[src/rtl/seven_seg_rx.sv]
// -----------------------------------------------------------------------------
// seven_seg_rx
//
// Receive side of a two-digit multiplexed seven-segment link. It watches the
// driver's time-multiplexed segment bus and its one-cycle digit strobe. It
// rebuilds the high/low digit pair and decodes each pattern back to a hex
// nibble. It flags any pair that contains a pattern it cannot decode.
//
// Optional feature (macro SEVEN_SEG_RX_TIMEOUT_EN):
//   defined   - a strobe watchdog is built. link_lost rises after TIMEOUT
//               strobe-free cycles, and the pair assembly is resynchronised
//               to expect a high digit.
//   undefined - no watchdog. link_lost is tied to 0. TIMEOUT/CBITS are unused.
//
// Parameters:
//   TIMEOUT      strobe-free cycles before link_lost asserts
//   CBITS        watchdog counter width (TIMEOUT < 2**CBITS)
// Ports:
//   clk          clock, all state updates on posedge
//   rst          asynchronous, active-high reset
//   segment_in   segment pattern, bit0=a .. bit6=g, 1 = lit (valid with sig_in)
//   sig_in       digit strobe, one cycle per digit slot
//   digit_hi     last decoded high digit
//   digit_lo     last decoded low digit
//   pair_valid   one-cycle pulse when a new pair is published
//   decode_err   one-cycle pulse when a completed pair had a bad pattern
//   link_lost    strobe watchdog expired (level)
//   digit_phase  0 = expecting high digit, 1 = expecting low digit
// -----------------------------------------------------------------------------
module seven_seg_rx #(
   parameter int unsigned TIMEOUT = 2047,
   parameter int unsigned CBITS   = 11
) (
   input  logic       clk,
   input  logic       rst,
   input  logic [6:0] segment_in,
   input  logic       sig_in,
   output logic [3:0] digit_hi,
   output logic [3:0] digit_lo,
   output logic       pair_valid,
   output logic       decode_err,
   output logic       link_lost,
   output logic       digit_phase
);

   typedef enum logic {
      PH_HI = 1'b0,
      PH_LO = 1'b1
   } phase_e;

   typedef struct packed {
      logic       ok;
      logic [3:0] nib;
   } dec_t;

   // Reject an impossible watchdog configuration when the design is elaborated.
   if (TIMEOUT >= (64'd1 << CBITS)) begin : g_bad_cfg
      $error("seven_seg_rx: TIMEOUT must be below 2**CBITS");
   end

   function automatic dec_t decode_seg(input logic [6:0] pat);
      dec_t r;
      r.ok = 1'b1;
      case (pat)
         7'h3F: r.nib = 4'h0;
         7'h06: r.nib = 4'h1;
         7'h5B: r.nib = 4'h2;
         7'h4F: r.nib = 4'h3;
         7'h66: r.nib = 4'h4;
         7'h6D: r.nib = 4'h5;
         7'h7D: r.nib = 4'h6;
         7'h07: r.nib = 4'h7;
         7'h7F: r.nib = 4'h8;
         7'h6F: r.nib = 4'h9;
         7'h77: r.nib = 4'hA;
         7'h7C: r.nib = 4'hB;
         7'h39: r.nib = 4'hC;
         7'h5E: r.nib = 4'hD;
         7'h79: r.nib = 4'hE;
         7'h71: r.nib = 4'hF;
         default: begin
            // Blank and every other pattern are not digits.
            r.ok  = 1'b0;
            r.nib = 4'h0;
         end
      endcase
      return r;
   endfunction

   phase_e     phase_q, phase_d;
   logic [6:0] held_q, held_d;
   logic [3:0] digit_hi_q, digit_hi_d;
   logic [3:0] digit_lo_q, digit_lo_d;
   logic       pair_valid_q, pair_valid_d;
   logic       decode_err_q, decode_err_d;
   dec_t       dec_hi, dec_lo;

`ifdef SEVEN_SEG_RX_TIMEOUT_EN
   localparam logic [CBITS-1:0] TIMEOUT_C = CBITS'(TIMEOUT);

   logic [CBITS-1:0] wd_q, wd_d;
   logic             link_lost_q, link_lost_d;
`endif

   always_comb begin
      // NOTE: every signal gets a default before any branch, so no path
      // through this block can leave a value unassigned and infer a latch.
      phase_d      = phase_q;
      held_d       = held_q;
      digit_hi_d   = digit_hi_q;
      digit_lo_d   = digit_lo_q;
      pair_valid_d = 1'b0;
      decode_err_d = 1'b0;
      dec_hi       = decode_seg(held_q);
      dec_lo       = decode_seg(segment_in);
`ifdef SEVEN_SEG_RX_TIMEOUT_EN
      wd_d         = wd_q;
      link_lost_d  = link_lost_q;
`endif

      if (sig_in) begin
         case (phase_q)
            PH_HI: begin
               held_d  = segment_in;
               phase_d = PH_LO;
            end
            default: begin
               phase_d = PH_HI;
               if (dec_hi.ok && dec_lo.ok) begin
                  digit_hi_d   = dec_hi.nib;
                  digit_lo_d   = dec_lo.nib;
                  pair_valid_d = 1'b1;
               end else begin
                  decode_err_d = 1'b1;
               end
            end
         endcase
`ifdef SEVEN_SEG_RX_TIMEOUT_EN
         // A strobe always wins over an expiring watchdog.
         wd_d        = '0;
         link_lost_d = 1'b0;
      end else if (wd_q != TIMEOUT_C) begin
         wd_d = wd_q + CBITS'(1);
         // Expiry happens on the edge that reaches TIMEOUT. Drop any
         // half-received pair so the next strobe is taken as a high digit.
         if (wd_d == TIMEOUT_C) begin
            link_lost_d = 1'b1;
            phase_d     = PH_HI;
            held_d      = '0;
         end
      end
`else
      end
`endif
   end

   // NOTE: state registers use non-blocking assignments so that every flop
   // samples the pre-edge values, independent of statement order.
   always_ff @(posedge clk or posedge rst) begin
      if (rst) begin
         phase_q      <= PH_HI;
         held_q       <= '0;
         digit_hi_q   <= '0;
         digit_lo_q   <= '0;
         pair_valid_q <= 1'b0;
         decode_err_q <= 1'b0;
`ifdef SEVEN_SEG_RX_TIMEOUT_EN
         wd_q         <= '0;
         link_lost_q  <= 1'b0;
`endif
      end else begin
         phase_q      <= phase_d;
         held_q       <= held_d;
         digit_hi_q   <= digit_hi_d;
         digit_lo_q   <= digit_lo_d;
         pair_valid_q <= pair_valid_d;
         decode_err_q <= decode_err_d;
`ifdef SEVEN_SEG_RX_TIMEOUT_EN
         wd_q         <= wd_d;
         link_lost_q  <= link_lost_d;
`endif
      end
   end

   assign digit_hi    = digit_hi_q;
   assign digit_lo    = digit_lo_q;
   assign pair_valid  = pair_valid_q;
   assign decode_err  = decode_err_q;
   assign digit_phase = (phase_q == PH_LO);
`ifdef SEVEN_SEG_RX_TIMEOUT_EN
   assign link_lost   = link_lost_q;
`else
   assign link_lost   = 1'b0;
`endif

endmodule
[config.mk]
export PLATFORM = asap7
export DESIGN_NAME = seven_seg_rx
export DESIGN_NICKNAME = d
export VERILOG_FILES = /design/src/rtl/seven_seg_rx.sv
export SDC_FILE = /design/constraint.sdc
export NUM_CORES = 1
export LEC_CHECK = 0
export BUFFER_PORTS_ARGS = -buffer_cell BUFx2_ASAP7_75t_R
export CAP_MARGIN = 5
export CORE_AREA = 1 1 10.6 10.8
export CORNER = BC
export CTS_BUF_LIST = BUFx16f_ASAP7_75t_R
export DETAILED_ROUTE_END_ITERATION = 8
export DIE_AREA = 0 0 11.6 11.8
export PLACE_DENSITY = 0.46
export SYNTH_ARGS = -nofsm -noshare
export SYNTH_HDL_FRONTEND = slang
export SYNTH_SLANG_ARGS = --single-unit
export TNS_END_PERCENT = 5
[constraint.sdc]
# times in ps, capacitances in fF
create_clock -name clk -period 200 [get_ports clk]
set_input_delay 20 -clock clk [delete_from_list [all_inputs] [get_ports clk]]
set_output_delay 20 -clock clk [all_outputs]
set_load 1 [all_outputs]
* Word level (Yosys, flattened, before mapping)
Index checks and enable logic that the tools add are counted.
** Word-level totals
- Register bits after elaboration :: 18
- Bits of input ports :: 10
- Output and inout bits :: 12
- Word-level logic and storage cells :: 55
** Operators by class
- Equality and inequality tests :: 32
- Mux-type cells :: 11
- Bitwise operators :: 1
- Reductions and logical operators :: 5
** Operators with widths (number)
- 7-bit == test (second input constant) :: 24
- 4-bit one-hot mux with 15 select lines :: 2
- 16-bit OR reduction :: 2
- 7-bit by 3-bit == test with 1-bit output (second input constant) :: 4
- 7-bit by 6-bit == test with 1-bit output (second input constant) :: 4
- 1-bit 2-to-1 mux :: 9
- 3-bit AND reduction :: 1
- 2-bit AND reduction :: 1
- 1-bit logical AND :: 1
- 1-bit NOT :: 1

* Logic depth before layout (Yosys ltp)
Gate-level depths: netlist of run 1.
- Depth in word-level cells :: 7
- Gate-level depth with buffers :: 8
- Gate-level depth less buffers :: 6

* Least setup slack after synthesis of run 1
OpenSTA, ideal clock, no wires.
- Path type :: register -> register
- From :: register held_q[3]
- To :: register digit_hi_q[0], in the netlist digit_hi[0]
- Library setup time :: 15.4 ps
- Data arrival time :: 206.1 ps
- Required time :: 184.6 ps
- Slack :: -21.4 ps
- Cell stages (with the launch flop) :: 9
- Buffers on the path :: 2
- Clock period less this slack :: 221.4 ps
- Path through :: DFFASRHQNx1 > BUFx4f > OR3x1 > OR4x1 > AO21x1 > OA211x2 > AO221x1 > BUFx6f > AOI22x1
** Between the ends
- Word-level cells in the longest chain between the ends :: 5
- Elaborated cells between the ends (all ways) :: 21
- Classes of those cells :: 16 x eq/ne; 2 x mux; 3 x reduce/logical
** RTL lines
- from (decl) :: line 91 : logic [6:0] held_q, held_d;
- from (signal assigned) :: line 173 : held_q <= held_d;
- 7-bit == test, or another cell as far along :: line 64 : case (pat)
- 16-bit OR reduction (no source line)
- 1-bit 2-to-1 mux :: line 64
- 1-bit logical AND :: line 129 : if (dec_hi.ok && dec_lo.ok) begin
- 3-bit AND reduction (no source line)
- to (signal assigned) :: line 174 : digit_hi_q <= digit_hi_d;
- to (decl) :: line 92 : logic [3:0] digit_hi_q, digit_hi_d;
Several ways; a longest one is shown, not always the timed one.
A chain may end at the register's enable or synchronous reset.

* Worst setup path after layout of run 1
- From :: register held_q[6]
- To :: register digit_lo_q[1], in the netlist digit_lo[1]
** Between the ends
- Word-level cells in the longest chain between the ends :: 5
- Elaborated cells between the ends (all ways) :: 20
- Classes of those cells :: 16 x eq/ne; 1 x mux; 3 x reduce/logical
** RTL lines
- 7-bit == test, or another cell as far along :: line 64
- 16-bit OR reduction (no source line) (*)
- 1-bit 2-to-1 mux (*) :: line 64
- 1-bit logical AND (*) :: line 129
- 3-bit AND reduction (no source line) (*)
- to (signal assigned) :: line 175 : digit_lo_q <= digit_lo_d;
- to (decl) :: line 93 : logic [3:0] digit_lo_q, digit_lo_d;
Mark *: on every way between the ends. The rest lies on a longest branch, timed or not.

==> results of run 1 <==
==> cell families after synthesis <==
| logic type | synth area share, % |
|---|---|
| AOI/OAI and AO/OA | 19.75 |
| xor gates and xnor gates | 0.7785 |
| buffers and inverters | 13.02 |
| DFF | 33.12 |
| other | 0.4246 |
| and+or+nand+nor | 32.91 |
==> routing by layer <==
metal	global-route usage (%)	up-vias	part of all wire, %
M2	9.069	934	44
M1	-	713	-
M3	7.801	55	48
M5	0.4903	0	1.6
M6	0	0	0
M4	1.657	10	6.3
M7	0	-	0
==> per-stage QoR <==
stage          setup slack [ps]  std cells  TNS (ps)  power (mW)
6_report                 -18.98        311    -171.6       1.031
3_5_place_dp             -18.13        307    -167.6      0.8352
2_1_floorplan            -14.34        189    -120.3      0.6669
4_1_cts                  -18.48        311    -170.5       1.032
5_1_grt                  -22.83        311    -210.4       1.067
3_3_place_gp             -16.70        307    -152.3      0.8366
==> cells in the final DEF (no fill, tap or decap), types with 4 or more instances in the layout <==
cell type	instances
OR3x1	12
AOI22x1	9
DFFASRHQNx1	18
AND2x2	5
NOR2x1	4
BUFx2	20
TIEHIx1	18
BUFx3	34
AND4x1	8
AND3x1	4
AO21x1	5
OR4x1	10
OA211x2	8
OA21x2	11
BUFx6f	6
NAND2x1	17
INVx1	29
AND5x1	4
==> cell usage after synthesis, types with 5 or more instances <==
cell / number
AND4x1: 8
OA21x2: 11
AND2x2: 5
NAND2x1: 17
INVx1: 30
AO21x1: 5
DFFASRHQNx1: 18
BUFx2: 6
OR4x1: 10
OR3x1: 12
AOI22x1: 9
OA211x2: 8
==> flip-flops by register name, indices dropped and copies added, names as in the netlist <==
name	flops
digit_phase	1
pair_valid	1
digit_lo	4
digit_hi	4
decode_err	1
held_q	7
==> worst max-delay path: stages (launching register included) <==
cell	delay, ps
DFFASRHQNx1	57
OR3x1	25
OR4x1	23
AO21x1	17
OA211x2	27
AO221x1	23
BUFx6f	18
AOI22x1	12
==> path summary, 6_finish.rpt <==
| path | startpoint | end | cells past startpoint |
|---|---|---|---|
| max | held_q[6] | digit_lo[1] | 7 |
| min | sig_in | digit_phase | 2 |
| max reg2reg | held_q[6] | digit_lo[1] | 7 |
| min reg2reg | digit_lo[2] | digit_lo[2] | 1 |
| max in group asynchronous | rst | held_q[4] | 2 |
| min in group asynchronous | rst | digit_lo[1] | 2 |
==> repair_timing <==
item,in CTS,in global routing
setup endpoints to repair,10,10
pin swaps,1,4
resized for setup,1,2
gates cloned,0,0
hold buffers,0,0
==> final cells by class <==
type / instances / area, µm² / area share (%)
multi-input combinational: 107 / 11.01 / 38.66
sequential: 18 / 6.823 / 23.96
timing repair buffer: 60 / 5.307 / 18.64
tap: 72 / 2.100 / 7.373
inverter: 31 / 1.385 / 4.864
clock buffer: 3 / 0.9623 / 3.379
tie: 19 / 0.8311 / 2.919
clock inverter: 1 / 0.05832 / 0.2048
==> power groups by stage <==
stage / registers, mW / logic, mW / clock network [mW]
after global placement: 0.287 / 0.550 / 0
final: 0.285 / 0.552 / 0.195
after CTS: 0.285 / 0.550 / 0.197
after detailed placement: 0.288 / 0.547 / 0
after global routing: 0.290 / 0.578 / 0.200
after floorplan: 0.264 / 0.403 / 0
==> flow_summary.toml, run 1 <==
[power]
power_density_nw_per_um2 = 36220
power_leakage_nw = 17.15
comb_power_share_pct = 53.5
ir_drop_mv = 6.839
netSwitchingFraction_pct = 35.37
switchingPower_mw = 0.3648
p_int_mw = 0.6665
seqPwrFrac_pct = 27.6
pwr-share-clk_pct = 18.9

[yosys]
synth_cell_types = 28
netlist_top_cells_area = "DFFASRHQNx1 (33%), NAND2x1 (7.2%), AOI22x1 (6.4%), INVx1 (6.4%), OA21x2 (5.4%)"
ys_seq_area_share_pct = 33.12
ys_warn_count = 1
syn_inst = 172
synth_top_cell_area_share_pct = 33.12
yosys.area.top_type = "DFFASRHQNx1"
synth_area_um2 = 20.60
synth_ff_type = "DFFASRHQNx1"
synthArstFlopShare_pct = 100.0
syn_avg_cell_area_um2 = 0.1198
ys_ff_latch = 18

[detailed_routing]
drc_errors = 0
wl_m2_um = 188
wirelength_um = 430
drt_iter0_drc = 15
viasPerCell = 5.505
ant_nets = 0
route.m3.wl_um = 207
routedWlPerCell_um = 1.383
wl_m4_um = 27
drt_pass1_iterations = 2
vias = 1712

[job]
drv_cap = 0

[run_status]
failed_checks = "setup timing"
run_status = "finished with violations"

[final_layout]
nFillCells = 476
fin_area_um2 = 28.47
diodes = 0
layout-drive-gt1-share_pct = 39.33
fin_util_pct = 30.65
area_growth_pct = 38.21
fin_nets = 250

[floorplan]
dieWidth_um = 11.60
die_h_um = 11.80
fp.coreArea_um2 = 92.90
initial_core_util_pct = 22.18
die_area_um2 = 136.9
rows = 36
num_io_pins = 22

[sta]
timing.hold.ws_ps = 10.66
final_max_slew_viol_count = 0
slew_headroom_pct = 65.05
skew_ps = 1.715
final-setup-viol-count = 10
fin_crit_ps = 219.0
period_share_pct = 109.5
fin_ws_ps = -18.98
final_hold_viol_count = 0
timing.fmax_mhz = 4567
rsz0062_at_grt = "true"
worstMarginPinSlew_ps = 111.8

[clocking]
tritoncts = "done"
clockRootBuffer = "BUFx16f"
htree_levels = 1
numCtsBuffers = 3
clockBufferDepth = 2
postCtsSetupBuffers = 0
clkSinkCount = 18
clk_pin_slew_ps = 8
clkLatencyLatePin_ps = 28

[hold_path]
min_path_type = "in -> reg"

[place]
gp_congestion = 0.5310
hpwl_um = 357.5
postPlaceCellArea_um2 = 27.38
port_buffers = 20

[setup_path]
reg2reg_slack_ps = -19
cp.arrival_ps = 232
critical_path_required_ps = 213
worstSetupEndpointType = "flip-flop"
worstSetupPathType = "reg -> reg"
crit_fanout = 9
crit_path_start_kind = "flip-flop"

[grt]
grt_first_pass_wirelength_um = 713
grt_max_degree = 19
grt_overflow = 0
grt_usage_pct = 3.909
grt_pass1_vias = 1581
No activity file was read; power rests on OpenSTA's default activity.
==> inputs of run 2 (changes only) <==
Settings changed: PLACE_DENSITY 0.46 to 0.43.
==> run 2 against run 1 <==
  * The run still ends with setup timing unresolved
  * Clock power barely moved
  * Combinational power up 3%
  * First-iteration DRC count up 130%
  * Final cell count down 0.64%
  * Count of clock-buffer cells in the layout stayed put
  * Maximum frequency up 0.55%
==> flow_summary.toml, run 2 (same netlist as run 1, synthesis figures left out) <==
[run_status]
run_status = "finished with violations"
failed_checks = "setup timing"

[place]
hpwl_um = 359.5
gp_congestion = 0.5320
port_buffers = 20
postPlaceCellArea_um2 = 26.83
place_ws_ps = -20.78

[sta]
final-setup-viol-count = 10
final_hold_viol_count = 0
worstMarginPinSlew_ps = 111.5
fin_crit_ps = 217.8
skew_ps = 1.806
timing.fmax_mhz = 4592
fin_ws_ps = -17.78
final_max_slew_viol_count = 0
period_share_pct = 108.9
slew_headroom_pct = 65.17
timing.hold.ws_ps = 9.968
rsz0062_at_grt = "true"

[grt]
grt_max_degree = 19
grt_first_pass_wirelength_um = 729
grt_pass1_vias = 1643
grt_usage_pct = 3.998
grt_overflow = 0

[clocking]
holdBufCountCts = 0
tritoncts = "done"
htree_levels = 1
clockRootBuffer = "BUFx16f"
clk_pin_slew_ps = 8
clkLatencyLatePin_ps = 29
numCtsBuffers = 3
clkSinkCount = 18
clockBufferDepth = 2

[setup_path]
critical_path_required_ps = 213
cp.arrival_ps = 231
crit_path_start = "held_q[5]"
worstSetupPathType = "reg -> reg"
crit_path_start_kind = "flip-flop"
reg2reg_slack_ps = -18
worstSetupEndpointType = "flip-flop"
r2r-start = "held_q[5]"
r2r_end = "digit_lo[3]"
r2r_cells = 8
setup.worst_path.end = "digit_lo[3]"
crit_fanout = 9

[final_layout]
fin_area_um2 = 28.26
fin_nets = 248
final_common_cell = "BUFx3"
top_register = "held_q"
diodes = 0
area_growth_pct = 37.15
largest_reg_flops = 7
final_cell_mix = "BUFx3 (33), INVx1 (28), BUFx2 (20)"
layout-drive-gt1-share_pct = 39.24

[floorplan]
fp.coreArea_um2 = 92.90
die_area_um2 = 136.9
die_h_um = 11.80
dieWidth_um = 11.60
num_io_pins = 22
initial_core_util_pct = 22.18
rows = 36

[detailed_routing]
drt_iter0_drc = 34
vias = 1689
routedWlPerCell_um = 1.414
drc_errors = 0
wirelength_um = 437
ant_nets = 0
viasPerCell = 5.466
drt_pass1_iterations = 3

[power]
finalPower_mw = 1.044
power_density_nw_per_um2 = 36930
ir_drop_mv = 7.121
power_leakage_nw = 16.94

[hold_path]
min_path_type = "in -> reg"

[job]
drv_cap = 0
-- run 2: changes by cell type in the layout (fill, tap and decap cells not counted), sizes merged --
cell	previous run	this run
BUF	63	61
-- run 2: worst min-delay path by stage --
stage / startpoint / end / slack [ps] / cells after the start
2_1_floorplan: segment_in[2] / held_q[2] / 25 / 1
3_3_place_gp: digit_lo[0] / digit_lo[0] / 38 / 1
3_5_place_dp: digit_lo[2] / digit_lo[2] / 39 / 1
4_1_cts: sig_in / digit_phase / 10 / 2
5_1_grt: sig_in / digit_phase / 10 / 2
6_report: sig_in / digit_phase / 10 / 2
-- run 2: area by class of cell --
type | count | area [µm²]
fill | 501 | 64.65
timing repair buffer | 58 | 5.074
tie | 19 | 0.8311
sequential | 18 | 6.823
inverter | 31 | 1.400
clock inverter | 1 | 0.05832
multi-input combinational | 107 | 11.01
clock buffer | 3 | 0.9623
tap | 72 | 2.100
-- run 2: critical path: stages, from the launching register on --
cell         delay (ps)
DFFASRHQNx1          41
BUFx6f               18
AO21x1               17
OR4x1                26
AO21x1               17
OA211x2              27
AO221x1              23
BUFx6f               18
AOI22x1              12
-- run 2: power breakdown --
| group | leakage (nW) | internal [mW] | switching, mW |
|---|---|---|---|
| logic | 13.7 | 0.310 | 0.258 |
| registers | 2.20 | 0.227 | 0.0552 |
| clock network | 1.01 | 0.138 | 0.0544 |
-- run 2: layer usage --
metal | vias up | share of wire (%) | wire (µm) | global-route usage (%)
M1 | 709 | - | - | -
M2 | 909 | 44 | 191 | 9.320
M3 | 62 | 48 | 209 | 8.029
M4 | 9 | 7.3 | 32 | 1.687
M5 | 0 | 0.69 | 3 | 0.3984
M6 | 0 | 0 | 0 | 0
M7 | - | 0 | 0 | 0
-- run 2: what timing repair did --
item | in CTS | in global routing
pin swaps | 1 | 7
gates resized for setup | 0 | 2
setup endpoints to repair | 10 | 10
setup buffers | 2 | 1
-- run 2: stage by stage --
stage                     setup TNS (ps)  std cells  util (%)
final                             -156.6        309     30.41
after global routing              -201.1        309     30.41
after CTS                         -191.6        308     30.23
after detailed placement          -191.1        302     28.88
after global placement            -183.6        302     28.88
after floorplan                   -120.3        189         -
==> inputs of run 3 (changes only) <==
Settings changed: PLACE_DENSITY 0.43 to not set, PLACE_DENSITY_LB_ADDON set to 0.1.
==> run 3 against run 2 <==
  * The run still ends with setup timing unresolved
  * Largest cell class unchanged
  * Sequential power up 4%
  * Via count decreased by 1.5%
  * Critical path type unchanged
  * Count of clock-buffer cells in the layout unchanged
==> flow_summary.toml, run 3 (same netlist as run 1, synthesis figures left out) <==
[final_layout]
multi_input_area_um2 = 11.01
final_cell_mix = "BUFx3 (34), INVx1 (30), BUFx2 (20)"
stdcell_count = 309
largest_reg_flops = 7
area_growth_pct = 36.73
layout-drive-gt1-share_pct = 38.40
seqCellArea_um2 = 6.823
nFillCells = 443
fin_area_um2 = 28.17
top_register = "held_q"
final_common_cell = "BUFx3"
fin_nets = 248
diodes = 0

[power]
seqPwrFrac_pct = 29.0
power_density_nw_per_um2 = 35750
p_int_mw = 0.6469
ir_drop_mv = 9.336
netSwitchingFraction_pct = 35.75
pwr-share-clk_pct = 19.4
finalPower_mw = 1.007
power_leakage_nw = 16.90
switchingPower_mw = 0.3601
comb_power_share_pct = 51.6

[detailed_routing]
ant_nets = 0
wirelength_um = 453
vias = 1663
drt_iter0_drc = 18
viasPerCell = 5.382
routedWlPerCell_um = 1.466
drc_errors = 0
drt_pass1_iterations = 2

[place]
hpwl_um = 382.2
port_buffers = 20
place_inst = 305
gp_congestion = 0.5192
postPlaceCellArea_um2 = 27.15

[clocking]
post_cts_resized = 0
htree_levels = 1
numCtsBuffers = 3
tritoncts = "done"
clockRootBuffer = "BUFx16f"
clockBufferDepth = 2
clkSinkCount = 18
clkLatencyLatePin_ps = 29
clk_pin_slew_ps = 9

[job]
drv_cap = 0

[setup_path]
cp.arrival_ps = 234
critical_path_required_ps = 214
crit_path_start_kind = "flip-flop"
crit_fanout = 9
worstSetupEndpointType = "flip-flop"
worstSetupPathType = "reg -> reg"

[sta]
slew_headroom_pct = 64.29
final_max_slew_viol_count = 0
final_hold_viol_count = 0
fin_tns_setup_ps = -186.7
period_share_pct = 110.3
rsz0062_at_grt = "true"
final-setup-viol-count = 10
timing.hold.ws_ps = 10.03
fin_crit_ps = 220.7
worstMarginPinSlew_ps = 114.3
skew_ps = 1.591
fin_ws_ps = -20.67
timing.fmax_mhz = 4532

[grt]
grt_first_pass_wirelength_um = 767
grt_max_degree = 19
grt_overflow = 0
grt_usage_pct = 4.261
grt_pass1_vias = 1643

[floorplan]
die_h_um = 11.80
dieWidth_um = 11.60
initial_core_util_pct = 22.18
rows = 36
fp.coreArea_um2 = 92.90
die_area_um2 = 136.9
num_io_pins = 22

[hold_path]
min_path_type = "in -> reg"

[run_status]
run_status = "finished with violations"
failed_checks = "setup timing"
-- run 3: cell types whose count changed in the layout (fill, tap and decap cells not counted) --
cell    before  now
INVx1       28   30
INVx2        4    2
BUFx3       33   34
BUFx6f       5    4
-- run 3: final timing paths --
kind | depth (start not counted) | slack, ps | startpoint | end
min | 2 | 10 | sig_in | digit_phase
min reg2reg | 1 | 39 | digit_hi[3] | digit_hi[3]
max in group asynchronous | 2 | 163 | rst | held_q[1]
max | 7 | -21 | held_q[6] | digit_lo[1]
min in group asynchronous | 2 | 18 | rst | digit_lo[0]
max reg2reg | 7 | -21 | held_q[6] | digit_lo[1]
-- run 3: metrics by stage --
stage,setup WS [ps],utilization (%)
floorplan,-14.34,-
global placement,-21.25,29.22
detailed placement,-19.61,29.22
CTS,-19.68,30.32
global route,-25.74,30.32
finish,-20.67,30.32
-- run 3: timing repair --
item	CTS	global route
endpoints found under the setup margin	10	10
hold endpoints to repair	0	0
setup buffers	0	0
hold buffers	0	0
pin swaps	3	5
-- run 3: area by class of cell --
class | instances | share of cell area (%)
clock buffers | 3 | 3.416
tie cells | 19 | 2.950
inverters | 31 | 4.865
repair buffers | 58 | 17.81
clock inverters | 1 | 0.2070
multi-input cells | 107 | 39.08
flip-flops and latches | 18 | 24.22
well taps | 72 | 7.453
-- run 3: power groups by stage --
stage                     Combinational [mW]  Sequential [mW]  Clock, mW
after floorplan                        0.403            0.264          0
after global placement                 0.532            0.296          0
after detailed placement               0.525            0.295          0
after CTS                              0.526            0.294      0.198
after global routing                   0.546            0.299      0.203
final                                  0.519            0.293      0.195
-- run 3: per-layer routing --
layer	wire length [µm]	GRT usage [%]	vias to the layer above	part of all wire (%)
M7	0	0	-	0
M6	0	0	0	0
M5	7	0.5516	0	1.5
M4	29	1.599	8	6.4
M3	220	8.736	62	49
M2	195	9.796	884	43
M1	-	-	709	-
-- run 3: critical path, cell delays in order, from the launching register on --
cell,delay [ps]
DFFASRHQNx1,58
OR3x1,25
OR4x1,23
AO21x1,17
OA211x2,27
AO221x1,23
BUFx6f,18
AOI22x1,12
